File: config.mk
export PLATFORM = ihp-sg13g2
export DESIGN_NAME = cal_lut_serial_loader_flat
export DESIGN_NICKNAME = d
export VERILOG_FILES = /design/src/rtl/cal_lut_serial_loader_pkg.sv /design/src/rtl/cal_lut_serial_loader_if.sv /design/src/rtl/cal_lut_serial_loader_half_timer.sv /design/src/rtl/cal_lut_serial_loader.sv /design/src/flat_wrapper.sv
export SDC_FILE = /design/constraint.sdc
export NUM_CORES = 1
export LEC_CHECK = 0
export BUFFER_PORTS_ARGS = -buffer_cell sg13g2_buf_2
export CORE_MARGIN = 18
export CORE_UTILIZATION = 56
export CTS_BUF_LIST = sg13g2_buf_4 sg13g2_buf_8 sg13g2_buf_16
export CTS_CLUSTER_DIAMETER = 50
export CTS_CLUSTER_SIZE = 5
export DETAILED_ROUTE_END_ITERATION = 16
export HOLD_SLACK_MARGIN = 0.05
export PLACE_DENSITY = 0.8
export SLEW_MARGIN = 10
export SYNTH_ARGS = -nofsm -noshare
export SYNTH_HDL_FRONTEND = slang
export SYNTH_HIERARCHICAL = 1
export SYNTH_SLANG_ARGS = --single-unit
File: constraint.sdc
create_clock -name clk -period 1.75 [get_ports clk]
set_input_delay 0.35 -clock clk [delete_from_list [all_inputs] [get_ports clk]]
set_output_delay 0.35 -clock clk [all_outputs]
set_load 0.01 [all_outputs]
File: src/rtl/cal_lut_serial_loader_pkg.sv
// Shared constants for the calibration-LUT loader: LUT geometry and FSM state codes.
// Entry count tracks the sensor's VDAC resolution so both sides agree on LUT size.
package cal_lut_pkg;

    localparam int N_VDAC    = 6;
    localparam int N_LUT     = 6;
    localparam int N_ENTRIES = 2 ** (N_VDAC - 1);

    localparam logic [2:0] ST_IDLE = 3'd0;
    localparam logic [2:0] ST_WAIT = 3'd1;
    localparam logic [2:0] ST_LO   = 3'd2;
    localparam logic [2:0] ST_HI   = 3'd3;
    localparam logic [2:0] ST_DONE = 3'd4;

endpackage

File: src/rtl/cal_lut_serial_loader_if.sv
// Control and entry stream between configuration logic (master) and the LUT loader (slave).
// in_valid/in_ready is a plain valid-ready handshake; start/abort are single-cycle strobes.
interface cal_lut_serial_loader_if;
    import cal_lut_pkg::*;

    logic             start;
    logic             abort;
    logic             in_valid;
    logic             in_ready;
    logic [N_LUT-1:0] in_data;

    modport master (
        output start, abort, in_valid, in_data,
        input  in_ready
    );

    modport slave (
        input  start, abort, in_valid, in_data,
        output in_ready
    );

endinterface

File: src/rtl/cal_lut_serial_loader_half_timer.sv
// Down-counter timing one cal_clk phase; reloaded on each LO/HI entry, o_tc marks the phase's last cycle.
// No backpressure: counts every clk while enabled, holds at zero otherwise.
module cal_half_timer #(
    parameter int HALF_PERIOD = 4
) (
    input  logic clk,
    input  logic reset_n,
    input  logic i_load,
    input  logic i_en,
    output logic o_tc
);

    localparam int CW = $clog2(HALF_PERIOD + 1);

    logic [CW-1:0] r_cnt;

    always_ff @(posedge clk or negedge reset_n) begin
        if (!reset_n) begin
            r_cnt <= '0;
        end else if (i_load) begin
            r_cnt <= CW'(HALF_PERIOD - 1);
        end else if (r_cnt != '0) begin
            r_cnt <= r_cnt - 1'b1;
        end
    end

    assign o_tc = i_en && (r_cnt == '0);

endmodule

File: src/rtl/cal_lut_serial_loader.sv
// Serializes 32 six-bit LUT entries MSB-first onto cal_clk/cal_dat, then raises cal_ena; 1+12*HALF_PERIOD cycles per entry.
// Backpressure: in_ready only while waiting for the next entry; a stall parks cal_clk low indefinitely.
module cal_lut_serial_loader
    import cal_lut_pkg::*;
#(
    parameter int HALF_PERIOD = 4
) (
    input  logic                    clk,
    input  logic                    reset_n,
    cal_lut_serial_loader_if.slave  i_cfg,
    output logic                    o_cal_clk,
    output logic                    o_cal_dat,
    output logic                    o_cal_ena,
    output logic                    o_busy,
    output logic                    o_done
);

    localparam int BIT_W = $clog2(N_LUT);
    localparam int IDX_W = $clog2(N_ENTRIES);

    logic [2:0]       r_state;
    logic [2:0]       w_state_nxt;
    logic [N_LUT-1:0] r_shreg;
    logic [BIT_W-1:0] r_bit_cnt;
    logic [IDX_W-1:0] r_entry_idx;
    logic             r_cal_clk;
    logic             r_cal_dat;
    logic             r_cal_ena;
    logic             r_busy;
    logic             r_done;

    logic w_tc;
    logic w_tmr_en;
    logic w_tmr_load;
    logic w_launch;
    logic w_accept;
    logic w_shift;
    logic w_next_entry;
    logic w_abort;

    always_comb begin
        w_state_nxt = r_state;
        case (r_state)
            ST_IDLE: if (i_cfg.start && !i_cfg.abort) w_state_nxt = ST_WAIT;
            ST_WAIT: begin
                if (i_cfg.abort)         w_state_nxt = ST_IDLE;
                else if (i_cfg.in_valid) w_state_nxt = ST_LO;
            end
            ST_LO: begin
                if (i_cfg.abort) w_state_nxt = ST_IDLE;
                else if (w_tc)   w_state_nxt = ST_HI;
            end
            ST_HI: begin
                if (i_cfg.abort) begin
                    w_state_nxt = ST_IDLE;
                end else if (w_tc) begin
                    if (r_bit_cnt != '0)        w_state_nxt = ST_LO;
                    else if (r_entry_idx != '0) w_state_nxt = ST_WAIT;
                    else                        w_state_nxt = ST_DONE;
                end
            end
            ST_DONE: w_state_nxt = ST_IDLE;
            default: w_state_nxt = ST_IDLE;
        endcase
    end

    // Transition strobes: every registered update below keys off a state change.
    assign w_launch     = (r_state == ST_IDLE) && (w_state_nxt == ST_WAIT);
    assign w_accept     = (r_state == ST_WAIT) && (w_state_nxt == ST_LO);
    assign w_shift      = (r_state == ST_HI)   && (w_state_nxt == ST_LO);
    assign w_next_entry = (r_state == ST_HI)   && (w_state_nxt == ST_WAIT);
    assign w_abort      = i_cfg.abort && (r_state != ST_IDLE);

    assign w_tmr_en   = (r_state == ST_LO) || (r_state == ST_HI);
    assign w_tmr_load = (w_state_nxt != r_state) &&
                        ((w_state_nxt == ST_LO) || (w_state_nxt == ST_HI));

    cal_half_timer #(
        .HALF_PERIOD (HALF_PERIOD)
    ) u_half_timer (
        .clk     (clk),
        .reset_n (reset_n),
        .i_load  (w_tmr_load),
        .i_en    (w_tmr_en),
        .o_tc    (w_tc)
    );

    always_ff @(posedge clk or negedge reset_n) begin
        if (!reset_n) begin
            r_state     <= ST_IDLE;
            r_shreg     <= '0;
            r_bit_cnt   <= '0;
            r_entry_idx <= IDX_W'(N_ENTRIES - 1);
            r_cal_clk   <= 1'b0;
            r_cal_dat   <= 1'b0;
            r_cal_ena   <= 1'b0;
            r_busy      <= 1'b0;
            r_done      <= 1'b0;
        end else begin
            r_state   <= w_state_nxt;
            r_cal_clk <= (w_state_nxt == ST_HI);
            r_busy    <= (w_state_nxt == ST_WAIT) || (w_state_nxt == ST_LO) ||
                         (w_state_nxt == ST_HI);
            r_done    <= (w_state_nxt == ST_DONE);

            if (w_launch || w_abort)       r_cal_ena <= 1'b0;
            else if (w_state_nxt == ST_DONE) r_cal_ena <= 1'b1;

            if (w_launch)          r_entry_idx <= IDX_W'(N_ENTRIES - 1);
            else if (w_next_entry) r_entry_idx <= r_entry_idx - 1'b1;

            // cal_dat only moves as cal_clk falls (or before the first LO), so it is stable across each rise.
            if (w_accept) begin
                r_shreg   <= i_cfg.in_data;
                r_bit_cnt <= BIT_W'(N_LUT - 1);
                r_cal_dat <= i_cfg.in_data[N_LUT-1];
            end else if (w_shift) begin
                r_shreg   <= {r_shreg[N_LUT-2:0], 1'b0};
                r_bit_cnt <= r_bit_cnt - 1'b1;
                r_cal_dat <= r_shreg[N_LUT-2];
            end
        end
    end

    assign i_cfg.in_ready = (r_state == ST_WAIT);
    assign o_cal_clk      = r_cal_clk;
    assign o_cal_dat      = r_cal_dat;
    assign o_cal_ena      = r_cal_ena;
    assign o_busy         = r_busy;
    assign o_done         = r_done;

endmodule
File: src/flat_wrapper.sv
// flat-port wrapper written by rule: the top's interface ports become plain ports
module cal_lut_serial_loader_flat import cal_lut_pkg::*;
#(
    parameter int HALF_PERIOD = 4
)
  (clk, reset_n, o_cal_clk, o_cal_dat, o_cal_ena, o_busy, o_done, i_cfg_start, i_cfg_abort, i_cfg_in_valid, i_cfg_in_data, i_cfg_in_ready);
  cal_lut_serial_loader_if i_cfg_i ();
  input  logic clk;
  input  logic reset_n;
  output logic o_cal_clk;
  output logic o_cal_dat;
  output logic o_cal_ena;
  output logic o_busy;
  output logic o_done;
  input wire logic [$bits(i_cfg_i.start)-1:0] i_cfg_start;
  input wire logic [$bits(i_cfg_i.abort)-1:0] i_cfg_abort;
  input wire logic [$bits(i_cfg_i.in_valid)-1:0] i_cfg_in_valid;
  input wire logic [$bits(i_cfg_i.in_data)-1:0] i_cfg_in_data;
  output wire logic [$bits(i_cfg_i.in_ready)-1:0] i_cfg_in_ready;
  assign i_cfg_i.start = i_cfg_start;
  assign i_cfg_i.abort = i_cfg_abort;
  assign i_cfg_i.in_valid = i_cfg_in_valid;
  assign i_cfg_i.in_data = i_cfg_in_data;
  assign i_cfg_in_ready = i_cfg_i.in_ready;
  cal_lut_serial_loader #(.HALF_PERIOD(HALF_PERIOD)) u_core (.clk(clk), .reset_n(reset_n), .i_cfg(i_cfg_i), .o_cal_clk(o_cal_clk), .o_cal_dat(o_cal_dat), .o_cal_ena(o_cal_ena), .o_busy(o_busy), .o_done(o_done));
endmodule
## Word level (Yosys, flattened, before mapping)

Index checks and enable logic that the tools add are counted.

| word-level totals | value |
|---|---|
| register bits | 24 |
| bits of input ports | 11 |
| output and inout port bits | 6 |
| word-level logic and storage cells | 67 |

| operators by class | value |
|---|---|
| add/sub/neg operators | 3 |
| equal/unequal tests | 8 |
| mux-type cells | 22 |
| reductions and logical operators | 24 |

Operators by type and width:

| kind | number |
|---|---|
| 2-to-1 mux 3 bit | 13 |
| 2-to-1 mux 5 bit | 4 |
| == test 3 x 2 -> 1 bit (second input constant) | 4 |
| case mux 3 bit (4 select lines) | 1 |
| nonzero test 3 bit | 3 |
| logical AND 1 bit | 8 |
| nonzero test 2 bit | 4 |
| == test 3 x 1 -> 1 bit (second input constant) | 2 |
| logical NOT 3 bit | 2 |
| subtractor 3 x 1 -> 3 bit (second input constant) | 2 |
| logical OR 1 bit | 5 |
| nonzero test 5 bit | 1 |
| subtractor 5 x 1 -> 5 bit (second input constant) | 1 |
| 2-to-1 mux 1 bit | 4 |
| == test 3 bit (second input constant) | 1 |
| != test 3 bit | 1 |
| logical NOT 1 bit | 1 |

## Depth between registers and ports, before layout

Gate-level depths: netlist (run 1).

| logic depth | value |
|---|---|
| word-level depth | 10 |
| mapped depth | 10 |

## Hierarchy

Netlist (run 1), hierarchy kept.

Modules (own cells, without submodules):

| module | times used | cells each | area an instance (µm²) | sequential area each (µm²) |
|---|---|---|---|---|
| cal_lut_serial_loader | 1 | 112 | 2,023.0 | 979.8 |
| cal_half_timer | 1 | 12 | 232.2 | 147.0 |

## Worst setup path after synthesis (run 1)

Ideal clock, no wire load.

| path | value |
|---|---|
| path type | reg-to-reg |
| start | reg, netlist name u_core/o_done |
| end | reg u_core.r_shreg[1] |
| arrival time | 1.212 ns |
| slack | 0.416 ns |
| stages on the path, launching flop included | 9 |
| clock period less this slack | 1.334 ns |
| path through | dfrbpq_1 > nor2_1 > and3_1 > and2_1 > buf_8 > and4_2 > buf_1 > mux2_1 > mux2_1 |

RTL lines:

| item | RTL line | source |
|---|---|---|
| end signal, assigned | cal_lut_serial_loader.sv:114 | `r_shreg <= i_cfg.in_data;` |
| end signal, assigned | cal_lut_serial_loader.sv:118 | `r_shreg <= {r_shreg[N_LUT-2:0], 1'b0};` |
| end, declared | cal_lut_serial_loader.sv:23 | `logic [N_LUT-1:0] r_shreg;` |

## Final worst setup path (run 1)

| path | value |
|---|---|
| start | reg u_core.r_state[1] |
| end | reg u_core.r_bit_cnt[1] |

| between the ends | value |
|---|---|
| longest elaborated chain between the ends | 9 |

Ends and longest elaborated chain:

| item | RTL line | source |
|---|---|---|
| start, declared | cal_lut_serial_loader.sv:21 | `logic [2:0] r_state;` |
| start signal, assigned | cal_lut_serial_loader.sv:100 | `r_state <= w_state_nxt;` |
| == test 3 x 2 -> 1 bit | cal_lut_serial_loader.sv:74 | `assign w_tmr_en = (r_state == ST_LO) \|\| (r_state == ST_HI);` |
| logical OR 1 bit (*) | cal_lut_serial_loader.sv:74 |  |
| via u_core.w_tmr_en | cal_lut_serial_loader.sv:33 | `logic w_tmr_en;` |
| logical AND 1 bit (*) | cal_lut_serial_loader_half_timer.sv:27 | `assign o_tc = i_en && (r_cnt == '0);` |
| via u_core.w_tc | cal_lut_serial_loader.sv:32 | `logic w_tc;` |
| 2-to-1 mux 3 bit (on tied branches) | cal_lut_serial_loader.sv:56, cal_lut_serial_loader.sv:51 |  |
| 2-to-1 mux 3 bit (on tied branches) | cal_lut_serial_loader.sv:54, cal_lut_serial_loader.sv:50 |  |
| case mux 3 bit (4 select lines) (*) | cal_lut_serial_loader.sv:43 | `case (r_state)` |
| == test 3 x 2 -> 1 bit (*) | cal_lut_serial_loader.sv:69, cal_lut_serial_loader.sv:70 |  |
| logical AND 1 bit (on tied branches) | cal_lut_serial_loader.sv:69, cal_lut_serial_loader.sv:70 |  |
| 2-to-1 mux 3 bit or nonzero test 2 bit (tied branches) | -- |  |
| end signal, assigned | cal_lut_serial_loader.sv:115 | `r_bit_cnt <= BIT_W'(N_LUT - 1);` |
| end signal, assigned | cal_lut_serial_loader.sv:119 | `r_bit_cnt <= r_bit_cnt - 1'b1;` |
| end, declared | cal_lut_serial_loader.sv:24 | `logic [BIT_W-1:0] r_bit_cnt;` |

The timed path passes the listed nets; every way through them passes the cells marked *.
A chain may end at the register's enable or synchronous reset.

==> results of run 1 <==
## through the flow
step	util [%]	area, sq um
after global routing	64.9	2470
after floorplan	-	2260
final	64.9	2470
after global placement	62.8	2390
after CTS	64.9	2470
after detailed placement	62.8	2390
## worst max-delay path: cells and delay by family, from the launching register on
| kind | cells | cell delay [ns] |
|---|---|---|
| AOI/OAI and AO/OA | 1 | 0.08 |
| DFF | 1 | 0.27 |
| and+or+nand+nor | 5 | 0.99 |
| buffers and inverters | 1 | 0.12 |
## final timing paths
kind / startpoint / endpoint / slack [ns]
hold reg to reg: u_core/r_entry_idx[4]$_DFFE_PN1P_ / u_core/r_entry_idx[4]$_DFFE_PN1P_ / 0.30
setup / recovery: u_core/r_state[1]$_DFF_PN0_ / u_core/r_bit_cnt[1]$_DFFE_PN0P_ / 0.18
max in group asynchronous: reset_n / u_core/r_entry_idx[4]$_DFFE_PN1P_ / 1.05
hold / removal: u_core/r_entry_idx[4]$_DFFE_PN1P_ / u_core/r_entry_idx[4]$_DFFE_PN1P_ / 0.30
setup reg to reg: u_core/r_state[1]$_DFF_PN0_ / u_core/r_bit_cnt[1]$_DFFE_PN0P_ / 0.18
min in group asynchronous: reset_n / u_core/r_shreg[0]$_DFFE_PN0P_ / 0.41
## per-layer routing
layer	part of all wire [%]	global-route usage [%]	vias up
Metal4	6.7	0.456	0
Metal3	41	8.78	47
Metal2	52	15.2	445
Metal5	0	0	-
Metal1	-	-	504
## power by group
group / switching [mW] / total [mW] / internal, mW
Combinational: 0.0697 / 0.158 / 0.0883
Clock: 0.108 / 0.215 / 0.107
Sequential: 0.0307 / 0.836 / 0.805
## layout make-up
cell class                 instances  area, sq um
clock buffer                       5         72.6
multi-input combinational         88         1020
clock inverter                     1         5.44
fill                             200         1340
timing repair buffer              24          203
inverter                           8         43.5
sequential                        23         1130
## flip-flops by register name, summed over array words and instances, names as in the netlist
name / count
u_core/o_cal_clk: 1
u_core/r_bit_cnt: 3
u_core/o_busy: 1
u_core/r_state: 2
u_core/o_cal_dat: 1
u_core/r_shreg: 5
u_core/o_cal_ena: 1
u_core/r_entry_idx: 5
u_core/u_half_timer/r_cnt: 3
u_core/o_done: 1
## cell usage after synthesis, types with 4 or more instances
cell and n:
nor2_1 8, inv_1 8, nand2_1 7, nand3_1 4
nand4_1 5, and3_1 4, o21ai_1 7, a21oi_1 6
mux2_1 17, dfrbpq_1 23, and2_1 8, a21o_1 4
## kinds of logic (layout without fill, tap and decap cells)
kind of cell	Yosys count	in the layout	share of synthesized area, %
AO/OA/AOI/OAI	19	19	8.61
flip-flops	23	23	50.0
XOR/XNOR	1	1	0.644
multiplexers	17	17	13.7
buffers and inverters	13	38	4.99
AND/OR/NAND/NOR	51	51	22.1
==> results.sh, run 1 <==
export IMPL_crit_slowest_cell="nand4_1"
export IMPL_power_total_mw=1.21
export IMPL_pre_cts_ws_ns=0.208
export IMPL_slew_viol_final=0
export IMPL_yosysTopAreaCellShare_pct=50.0
export IMPL_powerDensity_nw_per_um2=490
export IMPL_grt_start_max_net_pins=9
export IMPL_die_y_um=99.5
export IMPL_synth_flop_cell="dfrbpq_1"
export IMPL_crit_path_cell_trace="inv_1, nor2_1, and3_1, and2_1, nand4_1, or3_2, a21oi_1"
export IMPL_final_cell_mix="23 x dfrbpq_1, 17 x mux2_1, 16 x buf_2"
export IMPL_die_area_sq_um=9890
export IMPL_fin_crit_ns=1.57
export IMPL_synth_area_top_cells="dfrbpq_1 50%, mux2_1 14%, and2_1 3.2%"
export IMPL_clock_sink_count=23
export IMPL_holdWs_ns=0.298
export IMPL_drc_errors=0
export IMPL_insertion_delay_ns=0.19
export IMPL_totalWireLength_um=3750
export IMPL_setup_viol=0
export IMPL_dr_wl_metal4_um=253
export IMPL_drt_pass1_iter_count=4
export IMPL_fp_coreArea_sq_um=3800
export IMPL_yosysWarnings=5
export IMPL_grt_pass1_vias=1011
export IMPL_drtIter0Drc=112
export IMPL_ctsResizeCount=0
export IMPL_wl_metal3_um=1530
export IMPL_hold_path_class="reg -> reg"
export IMPL_max_stage_delay_ns=0.31
export IMPL_worst_slack_ns=0.178
export IMPL_antenna_found_initial=0
export IMPL_drv_cap=0
export IMPL_antenna_cells=0
export IMPL_start_util_pct=59.3
export IMPL_dp_hpwl_um=2860
export IMPL_io_buffers=16
export IMPL_yosysTopAreaCell="dfrbpq_1"
export IMPL_grt_pass1_wl_um=6110
export IMPL_vias_per_cell=6.68
export IMPL_cts_tree="built"
export IMPL_finalNetCount=161
export IMPL_slew_limit_headroom_pct=87.8
export IMPL_worstMarginPinSlew_ns=0.306
export IMPL_ios=17
export IMPL_cts_inserted_buffers=5
export IMPL_worstSetupPathType="reg -> reg"
export IMPL_cp_max_fo=8
export IMPL_cp_start_kind="flop"
export IMPL_syn_area_sq_um=2260
export IMPL_min_period_over_period_pct=89.8
export IMPL_clockRootBuffer="buf_4"
export IMPL_ys_types=27
export IMPL_layout_commonest_cell="dfrbpq_1"
export IMPL_vias=996
export IMPL_place_gp_congestion=0.460
export IMPL_grt_overflow=0
export IMPL_ant_nets=0
export IMPL_finalHoldViolations=0
export IMPL_peakVddDrop_mv=3.65
export IMPL_drive_above_1_share_pct=17.4
export IMPL_yosysSeqAreaShare_pct=50.0
export IMPL_crit_required_ns=1.81
export IMPL_fin_skew_ns=0.00338
export IMPL_cp_arrival_ns=1.63
export IMPL_postCtsSetupBuffers=0
export IMPL_dp_cells=143
export IMPL_htree_levels=2
export IMPL_wl_per_cell_um=25.2
export IMPL_postCtsHoldBufs=0
export IMPL_end_kind="flop"
export IMPL_finalSetupTns_ns=0
export IMPL_ys_ff_latch=23
export IMPL_power_leakage_nw=94.1
export IMPL_drv_fanout=0
export IMPL_cts_max_path_buffers=2
export IMPL_area_growth_pct=9.41
export IMPL_final_cell_count_no_fill=149
export IMPL_rsz0062_at_grt="no"
export IMPL_num_tap_cells=0
export IMPL_wl_metal2_um=1960
export IMPL_rows=16
export IMPL_synth_area_per_cell_sq_um=18.2
export IMPL_status="finished, final reports clean"
export IMPL_hold_depth=2
export IMPL_die_w_um=99.5
export IMPL_max_freq_ghz=0.636
export IMPL_reg2reg_depth=7
export IMPL_grt_usage_pct=5.89
export IMPL_synth_nets=135
export IMPL_syn_inst=124
export IMPL_clk_pin_slew_ns=0.04
Power figures use the tool's default switching activity.
==> inputs of run 2 (changes only) <==
Settings changed: CORE_UTILIZATION 56 to 40, PLACE_DENSITY 0.8 to 0.6, SKIP_CTS_REPAIR_TIMING set to 1.
==> run 2 against run 1 <==
Against the previous run: clock skew rose by 0.0017 ns; critical path depth is the same; sequential share of layout area is 0.13 points lower; sequential power about the same; flip-flop and latch count unchanged; clock power grew 3%; non-clock buffer count rose by 1; cell area up 0.29%; register-to-register slack improved by 0.14 ns; largest cell class unchanged.
==> results.sh, run 2 (synthesis gave the netlist of run 1 again) <==
export IMPL_finalHoldViolations=0
export IMPL_wl_metal3_um=1720
export IMPL_grt_pass1_wl_um=6020
export IMPL_num_tap_cells=0
export IMPL_setup_viol=0
export IMPL_fin_skew_ns=0.00511
export IMPL_cp_start_kind="flop"
export IMPL_dp_cells=144
export IMPL_num_fill_cells=319
export IMPL_holdWs_ns=0.302
export IMPL_dp_hpwl_um=2790
export IMPL_drt_pass1_iter_count=4
export IMPL_hold_path_class="reg -> reg"
export IMPL_powerDensity_nw_per_um2=490
export IMPL_min_period_over_period_pct=82.1
export IMPL_wl_per_cell_um=23.7
export IMPL_drv_fanout=0
export IMPL_power_frac_clock_pct=18.2
export IMPL_slew_limit_headroom_pct=88.7
export IMPL_fin_crit_ns=1.44
export IMPL_ant_nets=0
export IMPL_wl_metal2_um=1750
export IMPL_multi_input_area_sq_um=1020
export IMPL_status="finished, final reports clean"
export IMPL_io_buffers=16
export IMPL_dr_wl_metal4_um=79
export IMPL_cp_max_fo=6
export IMPL_drive_above_1_share_pct=17.3
export IMPL_grt_overflow=0
export IMPL_worstMarginPinSlew_ns=0.283
export IMPL_seq_area_sq_um=1130
export IMPL_final_cell_mix="23 x dfrbpq_1, 17 x mux2_1, 16 x buf_2"
export IMPL_cts_max_path_buffers=2
export IMPL_slew_viol_final=0
export IMPL_drc_errors=0
export IMPL_drv_cap=0
export IMPL_totalWireLength_um=3560
export IMPL_place_gp_congestion=0.470
export IMPL_crit_required_ns=1.81
export IMPL_die_w_um=111
export IMPL_max_freq_ghz=0.696
export IMPL_p_sw_uw=211
export IMPL_die_area_sq_um=12300
export IMPL_worst_slack_ns=0.314
export IMPL_finalSetupTns_ns=0
export IMPL_crit_path_cell_trace="inv_1, nor2_1, and3_1, and2_1, nand4_1, or3_2, a21oi_1"
export IMPL_ios=17
export IMPL_cts_tree="built"
export IMPL_end_kind="flop"
export IMPL_die_y_um=111
export IMPL_sequentialPowerShare_pct=68.8
export IMPL_antenna_found_initial=0
export IMPL_power_leakage_nw=190
export IMPL_crit_slowest_cell="nand4_1"
export IMPL_reg_largest_list="u_core/r_entry_idx (5), u_core/r_shreg (5)"
export IMPL_worstSetupPathType="reg -> reg"
export IMPL_htree_levels=2
export IMPL_max_stage_delay_ns=0.29
export IMPL_cts_inserted_buffers=5
export IMPL_antenna_cells=0
export IMPL_clockRootBuffer="buf_4"
export IMPL_grt_usage_pct=4.45
export IMPL_fp_coreArea_sq_um=5340
export IMPL_pre_cts_ws_ns=0.346
export IMPL_peakVddDrop_mv=3.69
export IMPL_drtIter0Drc=60
export IMPL_insertion_delay_ns=0.19
export IMPL_area_growth_pct=9.73
export IMPL_final_cell_count_no_fill=150
export IMPL_switching_share_pct=17.4
export IMPL_clock_sink_count=23
export IMPL_combPwrFrac_pct=13.0
export IMPL_layout_commonest_cell="dfrbpq_1"
export IMPL_grt_pass1_vias=1041
export IMPL_rows=19
export IMPL_grt_start_max_net_pins=9
export IMPL_clk_pin_slew_ns=0.05
export IMPL_vias=981
export IMPL_start_util_pct=42.2
export IMPL_vias_per_cell=6.54
export IMPL_p_int_mw=1.00
export IMPL_rsz0062_at_grt="no"
export IMPL_cp_arrival_ns=1.50
export IMPL_finalNetCount=162
==> run 2: area by class of cell <==
class / instances / area share (%)
Sequential cell: 23 / 45.5
Multi-Input combinational cell: 88 / 41.1
Timing Repair Buffer: 25 / 8.50
Clock buffer: 5 / 2.93
Inverter: 8 / 1.76
Clock inverter: 1 / 0.220
==> run 2: critical path: cells and delay by family, from the launching register on <==
kind	cells	cell delay, ns
buf+inv	1	0.08
compound gates	1	0.06
flops	1	0.23
simple gates	5	0.94
==> run 2: path summary, 6_finish.rpt <==
check | startpoint | end | slack, ns | cells after the start
hold / removal | u_core/o_cal_ena$_DFFE_PN0P_ | u_core/o_cal_ena$_DFFE_PN0P_ | 0.30 | 2
min in group asynchronous | reset_n | u_core/u_half_timer/r_cnt[1]$_DFFE_PN0P_ | 0.38 | 1
max in group asynchronous | reset_n | u_core/r_shreg[4]$_DFFE_PN0P_ | 1.08 | 2
setup reg to reg | u_core/r_state[1]$_DFF_PN0_ | u_core/r_bit_cnt[1]$_DFFE_PN0P_ | 0.31 | 7
hold reg to reg | u_core/o_cal_ena$_DFFE_PN0P_ | u_core/o_cal_ena$_DFFE_PN0P_ | 0.30 | 2
setup / recovery | u_core/r_state[1]$_DFF_PN0_ | u_core/r_bit_cnt[1]$_DFFE_PN0P_ | 0.31 | 7
==> run 2: stage by stage <==
step | area (sq um) | utilization (%) | total power [mW]
after floorplan | 2260 | - | 0.952
after global placement | 2400 | 44.9 | 0.999
after detailed placement | 2400 | 44.9 | 1.00
after CTS | 2470 | 46.3 | 1.22
after global routing | 2470 | 46.3 | 1.27
final | 2470 | 46.3 | 1.21
==> run 2: power by group through the flow <==
stage | clock, mW | combinational (mW) | sequential, mW
after floorplan | 0 | 0.115 | 0.836
after global placement | 0 | 0.155 | 0.844
after detailed placement | 0 | 0.158 | 0.844
after CTS | 0.228 | 0.160 | 0.835
after global routing | 0.252 | 0.178 | 0.839
final | 0.221 | 0.158 | 0.833
==> run 2: per-layer routing <==
layer | vias up | track usage [%] | share of wire [%]
Metal5 | - | 0 | 0.53
Metal1 | 507 | - | -
Metal4 | 2 | 0 | 2.2
Metal2 | 455 | 10.7 | 49
Metal3 | 17 | 7.45 | 48
==> inputs of run 3 (changes only) <==
Settings changed: PLACE_DENSITY 0.6 to 0.62.
Clock period 1.75 ns to 1.3 ns, I/O delays scaled along.
==> run 3 against run 2 <==
Against the previous run: global-route usage increased by 0.084 points; flip-flop and latch count unchanged; sequential share of layout area decreased by 1.5 points; non-clock buffer count increased by 9; wire length increased by 5.8%; clock power increased by 40%; core utilization increased by 1.7 points; cell count increased by 7.3%; critical path depth unchanged; sequential power increased by 34%; critical path type unchanged; critical endpoint is now u_core/r_shreg[3]$_DFFE_PN0P_; largest power group unchanged.
==> results.sh, run 3 (synthesis gave the netlist of run 1 again) <==
export IMPL_status="finished, final reports clean"
export IMPL_power_frac_clock_pct=18.7
export IMPL_drc_errors=0
export IMPL_clockRootBuffer="buf_4"
export IMPL_multi_input_area_sq_um=1030
export IMPL_num_tap_cells=0
export IMPL_final_cell_count_no_fill=161
export IMPL_clock_sink_count=23
export IMPL_dp_hpwl_um=2850
export IMPL_max_freq_ghz=0.802
export IMPL_worstMarginPinSlew_ns=0.229
export IMPL_area_growth_pct=13.8
export IMPL_totalWireLength_um=3770
export IMPL_crit_slowest_cell="dfrbpq_1"
export IMPL_drv_cap=0
export IMPL_p_int_mw=1.36
export IMPL_cp_start_kind="flop"
export IMPL_dp_cells=150
export IMPL_switching_share_pct=17.8
export IMPL_die_w_um=111
export IMPL_max_stage_delay_ns=0.20
export IMPL_final_cell_mix="22 x dfrbpq_1, 17 x buf_2, 17 x buf_1, 17 x mux2_1, 11 x inv_1"
export IMPL_rows=19
export IMPL_grt_start_max_net_pins=9
export IMPL_min_period_over_period_pct=95.9
export IMPL_cts_max_path_buffers=2
export IMPL_finalHoldViolations=0
export IMPL_layout_commonest_cell="dfrbpq_1"
export IMPL_setup_viol=0
export IMPL_grt_pass1_vias=1011
export IMPL_drv_fanout=0
export IMPL_antenna_cells=0
export IMPL_crit_required_ns=1.38
export IMPL_worstSetupPathType="reg -> reg"
export IMPL_combPwrFrac_pct=13.6
export IMPL_fin_crit_ns=1.25
export IMPL_wl_metal3_um=1650
export IMPL_cts_tree="built"
export IMPL_htree_levels=2
export IMPL_ant_nets=0
export IMPL_peakVddDrop_mv=2.62
export IMPL_cp_max_fo=6
export IMPL_wl_per_cell_um=23.4
export IMPL_fin_skew_ns=0.0103
export IMPL_rrSetupSlack_ns=0.05
export IMPL_cp_common_cell="mux2_1"
export IMPL_wl_metal2_um=2080
export IMPL_cts_inserted_buffers=5
export IMPL_end_kind="flop"
export IMPL_antenna_found_initial=0
export IMPL_pre_cts_ws_ns=0.00691
export IMPL_drtIter0Drc=61
export IMPL_slew_limit_headroom_pct=90.9
export IMPL_vias_per_cell=6.14
export IMPL_grt_pass1_wl_um=6210
export IMPL_powerDensity_nw_per_um2=644
export IMPL_num_fill_cells=318
export IMPL_die_area_sq_um=12300
export IMPL_start_util_pct=42.2
export IMPL_power_leakage_nw=184
export IMPL_hold_path_class="in -> reg"
export IMPL_drt_pass1_iter_count=4
export IMPL_vias=989
export IMPL_insertion_delay_ns=0.20
export IMPL_slew_viol_final=0
export IMPL_cp_arrival_ns=1.33
export IMPL_place_gp_congestion=0.459
export IMPL_dr_wl_metal4_um=42
export IMPL_grt_usage_pct=4.53
export IMPL_fp_coreArea_sq_um=5340
export IMPL_crit_path_cell_trace="nor2_2, and3_2, and2_2, nand4_1, buf_1, mux2_1, mux2_1"
export IMPL_clk_pin_slew_ns=0.05
export IMPL_finalSetupTns_ns=0
export IMPL_worst_slack_ns=0.0531
export IMPL_finalNetCount=171
export IMPL_grt_overflow=0
export IMPL_io_buffers=16
export IMPL_p_sw_uw=294
export IMPL_die_y_um=111
export IMPL_ios=17
export IMPL_drive_above_1_share_pct=19.9
export IMPL_sequentialPowerShare_pct=67.7
export IMPL_seq_area_sq_um=1130
export IMPL_reg_largest_list="u_core/r_entry_idx (5), u_core/r_shreg (5)"
[run 3: cell count changes in the layout (fill, tap and decap cells not counted), sizes merged]
| cell | previous run | this run |
|---|---|---|
| buf | 30 | 39 |
| inv | 9 | 11 |
[run 3: power by group through the flow]
stage / logic [mW] / registers [mW] / clock network [mW]
after floorplan: 0.155 / 1.13 / 0
after global placement: 0.217 / 1.13 / 0
after detailed placement: 0.218 / 1.13 / 0
after CTS: 0.221 / 1.12 / 0.311
after global routing: 0.247 / 1.13 / 0.345
final: 0.225 / 1.12 / 0.309
[run 3: worst max-delay path: cells and delay by family, from the launching register on]
family | cells | cell delay (ns)
buffers and inverters | 1 | 0.15
multiplexers | 2 | 0.26
AND/OR/NAND/NOR | 4 | 0.51
flip-flops | 1 | 0.20
[run 3: through the flow]
step	power (mW)	hold WS, ns	cell area (sq um)	util, %
after global placement	1.34	0.289	2440	45.7
after floorplan	1.28	0.271	2260	-
after CTS	1.65	0.227	2530	47.4
final	1.65	0.230	2570	48.0
after global routing	1.72	0.225	2570	48.0
after detailed placement	1.35	0.289	2440	45.7
[run 3: cell type report]
type / instances / area share [%]
flip-flops and latches: 23 / 44.0
clock inverters: 3 / 0.636
clock buffers: 5 / 2.83
inverters: 8 / 1.70
repair buffers: 34 / 10.8
multi-input cells: 88 / 40.0
[run 3: path summary, 6_finish.rpt]
path / from / end / cells past startpoint
max in group asynchronous: reset_n / u_core/o_cal_dat$_DFFE_PN0P_ / 2
hold / removal: i_cfg_in_data[0] / u_core/r_shreg[0]$_DFFE_PN0P_ / 3
setup / recovery: u_core/u_half_timer/r_cnt[1]$_DFFE_PN0P_ / u_core/r_shreg[3]$_DFFE_PN0P_ / 7
min in group asynchronous: reset_n / u_core/u_half_timer/r_cnt[1]$_DFFE_PN0P_ / 1
setup reg to reg: u_core/u_half_timer/r_cnt[1]$_DFFE_PN0P_ / u_core/r_shreg[3]$_DFFE_PN0P_ / 7
hold reg to reg: u_core/o_cal_ena$_DFFE_PN0P_ / u_core/o_cal_ena$_DFFE_PN0P_ / 2
[run 3: layer usage]
layer   vias to the layer above  track usage [%]  share of wire (%)
Metal1                      529                -                  -
Metal2                      447             11.6                 55
Metal3                       13             7.10                 44
Metal4                        0                0                1.1
Metal5                        -                0                  0
